<file path="src/rtl/inc_dec_sched.sv">
// -----------------------------------------------------------------------------
// inc_dec_sched
//   Round-robin scheduler that lets several requesters increment or decrement
//   one shared counter, one operation every three cycles
//   (IDLE -> GRANT -> EXEC).
//
//   At the IDLE sampling edge the winner and its direction are latched, so
//   requesters may change or drop Req/DecReq once they have been granted.
//   The counter is written at the edge that ends EXEC.
//
// Ports
//   CLK      in   1      single clock, rising edge
//   RST_n    in   1      asynchronous active-low reset
//   Req      in   nreq   per-requester request level, held until Ack
//   DecReq   in   nreq   per-requester direction (1 = decrement, 0 = increment)
//   LoadEn   in   1      load strobe, accepted in any state, wins over EXEC
//   LoadVal  in   width  value written to Count when LoadEn is high
//   Ack      out  nreq   one-hot completion pulse, high during EXEC
//   Count    out  width  registered shared counter
//   Sat      out  1      with Ack: the operation was blocked by saturation
//   Busy     out  1      high in GRANT and EXEC
// -----------------------------------------------------------------------------
module inc_dec_sched #(
    parameter int width = 8,     // counter width, 3..16
    parameter int nreq  = 4,     // number of requesters, 2..8
    parameter bit SatEn = 1'b1   // 1 = saturate, 0 = wrap
) (
    input  logic             CLK,
    input  logic             RST_n,
    input  logic [nreq-1:0]  Req,
    input  logic [nreq-1:0]  DecReq,
    input  logic             LoadEn,
    input  logic [width-1:0] LoadVal,
    output logic [nreq-1:0]  Ack,
    output logic [width-1:0] Count,
    output logic             Sat,
    output logic             Busy
);

    localparam int IdxW = $clog2(nreq);
    localparam logic [IdxW-1:0] LastIdx = IdxW'(nreq - 1);

    typedef enum logic [1:0] {
        IDLE  = 2'd0,
        GRANT = 2'd1,
        EXEC  = 2'd2
    } state_t;

    state_t          state, stateNext;
    logic [IdxW-1:0] ptr;        // round-robin search start
    logic [IdxW-1:0] grantIdx;   // latched winner
    logic            grantDec;   // latched direction of the winner
    logic [IdxW-1:0] winIdx;
    logic            anyReq;
    logic            blocked;
    logic [width-1:0] stepVal;

    // ------------------------------------------------------------------
    // Round-robin arbiter: first requester at or above ptr, wrapping.
    // ------------------------------------------------------------------
    always_comb begin
        int j;
        j      = 0;
        winIdx = '0;
        anyReq = 1'b0;
        for (int k = 0; k < nreq; k++) begin
            j = int'(ptr) + k;
            if (j >= nreq) j = j - nreq;
            if (!anyReq && Req[j]) begin
                anyReq = 1'b1;
                winIdx = IdxW'(j);
            end
        end
    end

    // ------------------------------------------------------------------
    // Arithmetic on the latched operation. The subtract/add wrap naturally
    // modulo 2^width; saturation only decides whether the result is used.
    // ------------------------------------------------------------------
    always_comb begin
        stepVal = grantDec ? (Count - width'(1)) : (Count + width'(1));
        blocked = SatEn && (grantDec ? (Count == '0) : (&Count));
    end

    // ------------------------------------------------------------------
    // FSM
    // ------------------------------------------------------------------
    always_ff @(posedge CLK or negedge RST_n) begin
        if (!RST_n) state <= IDLE;
        else        state <= stateNext;
    end

    always_comb begin
        stateNext = state;
        Ack       = '0;
        Sat       = 1'b0;
        Busy      = 1'b0;
        case (state)
            IDLE: begin
                if (anyReq) stateNext = GRANT;
            end
            GRANT: begin
                Busy      = 1'b1;
                stateNext = EXEC;
            end
            EXEC: begin
                Busy           = 1'b1;
                Ack[grantIdx]  = 1'b1;
                // A load in the same cycle overrides the operation, so the
                // operation cannot have been blocked.
                Sat            = blocked && !LoadEn;
                stateNext      = IDLE;
            end
            default: stateNext = IDLE;
        endcase
    end

    // ------------------------------------------------------------------
    // Grant latch and round-robin pointer
    // ------------------------------------------------------------------
    always_ff @(posedge CLK or negedge RST_n) begin
        if (!RST_n) begin
            grantIdx <= '0;
            grantDec <= 1'b0;
        end else if (state == IDLE && anyReq) begin
            grantIdx <= winIdx;
            grantDec <= DecReq[winIdx];
        end
    end

    always_ff @(posedge CLK or negedge RST_n) begin
        if (!RST_n)             ptr <= '0;
        else if (state == EXEC) ptr <= (grantIdx == LastIdx) ? '0 : grantIdx + IdxW'(1);
    end

    // ------------------------------------------------------------------
    // Shared counter: load has priority over the EXEC update.
    // ------------------------------------------------------------------
    always_ff @(posedge CLK or negedge RST_n) begin
        if (!RST_n)                          Count <= '0;
        else if (LoadEn)                     Count <= LoadVal;
        else if (state == EXEC && !blocked)  Count <= stepVal;
    end

endmodule

</file>
<file path="config.mk">
export PLATFORM = asap7
export DESIGN_NAME = inc_dec_sched
export DESIGN_NICKNAME = d
export VERILOG_FILES = /design/src/rtl/inc_dec_sched.sv
export SDC_FILE = /design/constraint.sdc
export NUM_CORES = 1
export LEC_CHECK = 0
export ABC_AREA = 1
export BUFFER_PORTS_ARGS = -buffer_cell BUFx4_ASAP7_75t_R
export CORE_MARGIN = 1.2
export CORE_UTILIZATION = 51
export CORNER = TC
export DETAILED_ROUTE_END_ITERATION = 8
export PLACE_DENSITY = 0.82
export SYNTH_ARGS = -nofsm -noshare
export SYNTH_HDL_FRONTEND = slang
export SYNTH_SLANG_ARGS = --single-unit
</file>
<file path="constraint.sdc">
# times in ps, capacitances in fF
create_clock -name CLK -period 280 [get_ports CLK]
set_clock_uncertainty 15 [all_clocks]
set_input_delay 14 -clock CLK [delete_from_list [all_inputs] [get_ports CLK]]
set_output_delay 14 -clock CLK [all_outputs]
set_load 2 [all_outputs]
</file>
==> results of run 1 <==
## metal layers
layer  share of wire (%)  vias to the layer above  global-route usage, %  wire, um
M3                    52                      116                   17.7       281
M2                    35                     1150                   16.5       186
M4                   9.0                       23                   1.24        48
M6                     0                        0                      0         0
M1                     -                      846                      -         -
M7                     0                        -                      0         0
M5                   3.5                        0                   2.47        19
## state kept, by name, indices dropped and copies added (netlist names)
signal / count
ptr: 2
state: 2
Count: 8
grantDec: 1
grantIdx: 2
## worst max-delay path: cells and delay by family (launching register included)
family	cells	cell delay, ps
AOI/OAI and AO/OA	3	38
xor gates and xnor gates	1	41
buffers and inverters	3	51
DFF	1	69
and+or+nand+nor	5	79
## metrics by stage
step | hold WS [ps] | area (um2) | total power, mW | TNS [ps] | std cells
floorplan | -22.2 | 24.4 | 0.677 | -62.3 | 213
global placement | 5.55 | 32.6 | 0.878 | -96.1 | 333
detailed placement | 6.34 | 32.6 | 0.887 | -130 | 333
CTS | 3.87 | 34.8 | 0.962 | -142 | 357
global route | 2.56 | 35.0 | 1.01 | -256 | 359
finish | 3.54 | 35.0 | 0.971 | -139 | 359
## worst paths after layout
| check | end | slack, ps | depth (start not counted) |
|---|---|---|---|
| setup / recovery | grantDec | -29 | 12 |
| hold / removal | Count[4] | 4 | 3 |
| setup reg to reg | grantDec | -29 | 12 |
| hold reg to reg | state[1] | 50 | 1 |
| max in group asynchronous | Count[1] | 218 | 4 |
| min in group asynchronous | Count[5] | 7 | 4 |
## cell usage after synthesis (2+ instances only)
cell	instances
INVx1	28
NAND2x1	24
NOR2x1	23
AO21x1	15
DFFASRHQNx1	15
AND2x2	10
AOI21x1	10
OAI21x1	10
AND3x1	7
NAND2x2	7
XOR2x2	7
INVx2	6
AND4x1	5
NOR2x2	4
OA21x2	4
AOI22x1	3
XNOR2x2	3
NAND3x1	2
OAI22x1	2
OR3x1	2
## where the power goes
group	internal (mW)	total, mW	switching, mW
combinational	0.399	0.794	0.395
clock	0.0260	0.0475	0.0216
sequential	0.101	0.130	0.0285
total	0.526	0.971	0.445
## cell type report
type	instances	area (um2)	area share, %
Clock buffer	4	0.423	1.21
Multi-Input combinational cell	147	16.1	46.0
Sequential cell	15	5.69	16.3
Tap cell	48	1.40	4.00
Tie cell	15	0.656	1.88
Inverter	34	1.74	4.96
Timing Repair Buffer	96	8.98	25.7
## cells by family (layout without fill, tap and decap cells)
kind of cell,after synthesis,count (layout),share of synthesized area (%)
xor gates and xnor gates,10,10,6.85
DFF,15,15,24.3
buffers and inverters,37,134,8.66
AOI/OAI and AO/OA,47,47,22.0
other,1,15,0.187
and+or+nand+nor,88,89,37.2
adders and majority gates,1,1,0.872
## repair_timing
item,CTS,global route
hold buffers,16,0
gates resized for setup,12,1
setup endpoints to repair,13,13
pin swaps,7,6
hold endpoints to repair,21,0
setup buffers,2,2
cloned,2,0
==> run metrics, run 1 <==
Util after Layout=between 80% and 90%; clock transition at the registers of the reported paths=29 ps; DRT iter0 DRCs=24; pins over their slew limit=0; share of Yosys cell area claimed by the top area cell type=24.3%; Cells after Synth=between 150 and 200; Tot GR Track Use=7.96%; worst setup path class=reg -> reg; GPL Wtd Cong=~0.55; register area share after synthesis=24.3%; crit-path cells=BUFx6f, XOR2x2, OAI21x1, NAND2x1, INVx2, NOR2x2, NAND2x2, NAND2x2, INVx2, NAND2x1, AOI21x1, AOI21x1; top_reg_cell synth=DFFASRHQNx1; initial core utilization=a little over half; CP Launch Type=flop; CTS Root Cell=BUFx2; filler instances=between 200 and 250; final hold vios=0; CTS sink cnt=15; # DRC=0; #FFs+latches synth=15; pre-CTS setup slack=-30.3 ps; crit path DAT=324 ps; via/cell ratio=between 5 and 6; PwrDens=around 28,000 nW/um2; CORE AREA=43.4 um2; vias in the first global route=between 2k and 2.5k; Avg WL per Cell=around 1.5 um; cell taking the most area after synthesis=DFFASRHQNx1; Critical R2R Launch=ptr[0]; clock tree from TritonCTS=built; asr flop ratio synth=100%; CTS H-tree lvls=1; pin count of the biggest net entering global routing=16; Data required, critical path=roughly 300 ps; Relative slew margins=about 79%; max-cap viol count=0; Area growth syn-to-layout=49.4%; commonest non-fill, non-tap cell in the layout=BUFx3; total global routing overflow=0; Hold Path Class=in -> reg; min Tclk post-route=about 300 ps; element type at the critical path end=flop; IO Port Bufs=32; violated checks=negative setup slack; Leak=between 20 and 30 nW; fin crit share=110%; Via Count=2,135; TritonRoute pass-1 iters=2; global-route wire length before repair=around 890 um; Worst path slowest cell=DFFASRHQNx1; clock insertion delay at the later pin of the skew report=around 45 ps; Setup WS post-layout=-29.1 ps; Crit path largest cell delay=69 ps; Die X=~9 um; number of distinct library cells after synthesis=32; syn avg cell area=0.118 um2; Hold Startpoint=LoadVal[4]; Worst Tran Pin Value=68.4 ps; Cell Area, Synth=23.4 um2; layout net count=roughly 330; Antenna diodes=0; Row Count=24; total I/O pin count=33; number of nets with antenna violations after routing=0; Total Routed Length=between 500 and 600 um; Fmax achieved=between 3000 and 4000 MHz; most frequent cells in the layout=BUFx3 (41), BUFx4 (31), INVx1 (22), NAND2x1 (22), NOR2x1 (21); HPWL after DPL=approximately 440 um; Die Ht=9.18 um; clock buffer depth=2; cts bufs inserted=3; # setup viols final=12; worst vdd ir=between 0.006 and 0.007 V; crit path launch=ptr[0]; share of post-route cells with drive strength above 1=between 50% and 60%; crit path max fanout=10; DIE AREA=between 80 and 90 um2; YS warnings=1; top cells by area, synth=DFFASRHQNx1 (24%), NAND2x1 (9.0%), NOR2x1 (8.6%), AO21x1 (5.6%), INVx1 (5.2%); unrepaired setup endpoints after global routing=true; status=complete, but fails checks
(Power assumes the default switching activity.)
==> run 2, diff against run 1 <==
Settings changed: CORE_UTILIZATION 51 to 40, PLACE_DENSITY 0.82 to 0.68.
==> run metrics, run 2 (synthesized netlist as in run 1, its figures left out) <==
Via Count=between 2k and 2.5k; min Tclk post-route=between 300 and 400 ps; post-route setup TNS=-120 ps; Antenna diodes=0; crit path DAT=approximately 330 ps; Data required, critical path=307 ps; Worst Tran Pin Value=between 60 and 70 ps; clock buffer depth=2; clock insertion delay at the later pin of the skew report=roughly 46 ps; Leak=28.3 nW; crit path max fanout=8; commonest non-fill, non-tap cell in the layout=BUFx3; number of nets with antenna violations after routing=0; Total Power=0.962 mW; Area growth syn-to-layout=50.8%; HPWL after DPL=411 um; CORE AREA=55.1 um2; final hold vios=0; violated checks=negative setup slack; most frequent cells in the layout=BUFx3 (45), BUFx4 (31), INVx1 (23), NAND2x1 (22), NOR2x1 (20); unrepaired setup endpoints after global routing=true; CP Launch Type=flop; cts bufs inserted=3; Avg WL per Cell=between 1 and 1.5 um; Tot GR Track Use=~6.4%; worst setup path class=reg -> reg; Largest register FFs=8; DIE AREA=between 100 and 150 um2; Total Routed Length=approximately 510 um; Min Hold Slack=~1.7 ps; IO Port Bufs=32; worst vdd ir=0.00488 V; max-cap viol count=0; via/cell ratio=5.74; DRT iter0 DRCs=32; clock transition at the registers of the reported paths=32 ps; total global routing overflow=0; GPL Wtd Cong=around 0.57; # setup viols final=12; # DRC=0; CTS sink cnt=15; clock tree from TritonCTS=built; PwrDens=between 20,000 and 30,000 nW/um2; Setup WS post-layout=-23.5 ps; filler instances=roughly 310; CTS H-tree lvls=1; Row Count=27; register area=5.69 um2; TritonRoute pass-1 iters=2; Multi-input gate area=around 16 um2; Relative slew margins=between 70% and 80%; Die Ht=10.1 um; layout net count=between 300 and 400; element type at the critical path end=flop; share of post-route cells with drive strength above 1=50.5%; worst reg-to-reg setup slack=-23 ps; Hold Path Class=in -> reg; CTS Root Cell=BUFx2; status=complete, but fails checks; pins over their slew limit=0; Most flops, register=Count; initial core utilization=a little over two fifths; global-route wire length before repair=approximately 840 um; total I/O pin count=33; Die X=around 10 um; pin count of the biggest net entering global routing=16; Fmax achieved=around 3300 MHz; vias in the first global route=around 1.9k; fin crit share=108%
run 2: stage by stage:
stage	cell area (um2)	util, %	worst slack (ps)	instances
after CTS	35.0	63.6	-23.9	365
after global placement	32.5	58.9	-24.5	335
after floorplan	24.4	-	-32.1	213
after global routing	35.3	64.0	-33.1	367
final	35.3	64.0	-23.5	367
after detailed placement	32.5	58.9	-26.0	335
run 2: what timing repair did:
item / CTS / global route
endpoints found under the setup margin: 11 / 13
endpoints found under the hold margin: 21 / 0
resized for setup: 5 / 2
setup buffers: 10 / 2
hold buffers: 16 / 0
pin swaps: 22 / 15
run 2: per-layer routing:
layer  vias to the layer above  routed length [um]  GRT usage [%]
M1                         849                   -              -
M2                        1127                 208           15.8
M3                         108                 245           12.3
M4                          24                  41           1.38
M5                           0                  19           1.60
M6                           0                   0              0
M7                           -                   0              0
run 2: power by group:
part,internal (mW),switching [mW]
Sequential,0.101,0.0259
Combinational,0.407,0.392
Clock,0.0128,0.0230
run 2: worst paths after layout:
kind                       cells past startpoint       end        from
hold reg to reg                                1  state[1]    state[0]
setup reg to reg                              12  grantDec      ptr[0]
min in group asynchronous                      4  Count[4]       RST_n
max in group asynchronous                      4    ptr[0]       RST_n
setup / recovery                              12  grantDec      ptr[0]
hold / removal                                 3  Count[4]  LoadVal[4]
run 2: cell type report:
class                           instances  share of cell area, %
Multi-Input combinational cell        146                   45.4
Timing Repair Buffer                   99                   26.6
Inverter                               34                   4.75
Sequential cell                        15                   16.1
Tie cell                               15                   1.86
Clock buffer                            3                  0.620
Clock inverter                          1                  0.248
Tap cell                               54                   4.46
run 2: worst max-delay path: stages (launching register included):
cell	delay [ps]
DFFASRHQNx1	64
BUFx6f	28
BUFx12f	21
AND2x4	21
OAI21x1	17
OAI21x1	19
BUFx3	23
NOR2x1	12
NAND2x1	11
NAND2x1	22
NOR2x1	21
AOI21x1	15
AOI21x1	10
==> run 3, diff against run 2 <==
Settings changed: PLACE_DENSITY 0.68 to 0.66, RECOVER_POWER from default to 50, SKIP_CTS_REPAIR_TIMING from default to 1.
Clock period 280 ps to 340 ps, I/O delays scaled along.
==> run metrics, run 3 (synthesized netlist as in run 1, its figures left out) <==
status=finished, final reports clean; routed wl M4=roughly 30 um; total global routing overflow=0; min Tclk post-route=325 ps; share of post-route cells with drive strength above 1=37.6%; Avg WL per Cell=roughly 1.4 um; total I/O pin count=33; vias in the first global route=around 1.7k; post-route setup TNS=0 ps; clock transition at the registers of the reported paths=~28 ps; pre-CTS setup slack=approximately 9 ps; pins over their slew limit=0; worst setup path class=reg -> reg; GPL Wtd Cong=~0.55; CORE AREA=~55 um2; initial core utilization=42.5%; PwrDens=21,700 nW/um2; Via Count=roughly 1.8k; DIE AREA=about 100 um2; Data required, critical path=between 300 and 400 ps; Leak=~22 nW; clock insertion delay at the later pin of the skew report=about 43 ps; Total Routed Length=about 460 um; global-route wire length before repair=751 um; element type at the critical path end=flop; # setup viols final=0; crit path max fanout=9; number of nets with antenna violations after routing=0; fin crit share=between 90 and 100%; IO Port Bufs=32; M2 WL=179 um; unrepaired setup endpoints after global routing=false; crit path DAT=between 300 and 400 ps; final hold vios=0; Util after Layout=~55%; HPWL after DPL=around 400 um; # DRC=0; Relative slew margins=approximately four fifths; cts bufs inserted=3; worst vdd ir=between 0.004 and 0.005 V; layout net count=~290; clock buffer depth=2; commonest non-fill, non-tap cell in the layout=BUFx4; CP Launch Type=flop; Worst Tran Pin Value=roughly 67 ps; Row Count=27; CTS Root Cell=BUFx2; Area growth syn-to-layout=30.1%; Fmax achieved=3070 MHz; CTS sink cnt=15; Top Metal Used=M5; most frequent cells in the layout=BUFx4 (32), INVx1 (28), NAND2x1 (24), NOR2x1 (23), BUFx2 (16); DRT iter0 DRCs=52; CTS H-tree lvls=1; Antenna diodes=0; via/cell ratio=between 5 and 6; Largest register FFs=8; Setup WS post-layout=~15 ps; M3 Wirelength=224 um; Die Ht=between 10 and 15 um; max-cap viol count=0; Tot GR Track Use=5.80%; Hold Path Class=in -> reg; Die X=~10 um; TritonRoute pass-1 iters=2; Most flops, register=Count; clock tree from TritonCTS=built; pin count of the biggest net entering global routing=16
run 3: cell types whose count changed in the layout (fill, tap and decap cells not counted), sizes merged:
cell / previous run / this run
BUF: 102 / 56
INV: 35 / 34
run 3: area by class of cell:
| cell class | count | area (um2) |
|---|---|---|
| multi-input cells | 146 | 15.7 |
| fillers | 338 | 24.7 |
| well taps | 54 | 1.57 |
| flip-flops and latches | 15 | 5.69 |
| tie cells | 15 | 0.656 |
| inverters | 34 | 1.57 |
| clock buffers | 4 | 0.423 |
| repair buffers | 52 | 4.88 |
run 3: final timing paths:
check | cells after the start | end | slack (ps) | startpoint
max | 12 | grantDec | 15 | ptr[0]
max reg2reg | 12 | grantDec | 15 | ptr[0]
min in group asynchronous | 4 | Count[5] | 9 | RST_n
min | 5 | grantDec | 3 | DecReq[3]
max in group asynchronous | 4 | Count[0] | 277 | RST_n
min reg2reg | 1 | state[1] | 50 | state[0]
run 3: report_power, final:
group          switching, mW  internal, mW
clock                 0.0172        0.0214
sequential            0.0287        0.0833
combinational          0.279         0.232
total                  0.325         0.337
run 3: metal layers:
layer	track usage, %	vias to the layer above
M7	0	-
M6	0	0
M5	1.98	0
M4	1.54	25
M3	11.5	87
M2	13.1	974
M1	-	755
run 3: critical path, cell delays in order, from the launching register on:
cell	delay [ps]
DFFASRHQNx1	64
BUFx6f	28
BUFx3	30
AND2x4	26
OAI21x1	19
OAI21x1	21
OAI21x1	22
NAND2x2	17
NAND2x2	15
INVx2	8
NAND2x1	11
AOI21x1	12
AOI21x1	16
run 3: through the flow:
step	power [mW]	hold slack, ps	cells	cell area, um2
4_1_cts	0.656	-44.9	305	29.3
2_1_floorplan	0.542	-19.2	213	24.0
3_5_place_dp	0.617	8.69	301	28.9
3_3_place_gp	0.616	9.24	301	28.9
5_1_grt	0.693	1.15	320	30.5
6_report	0.661	3.18	320	30.5
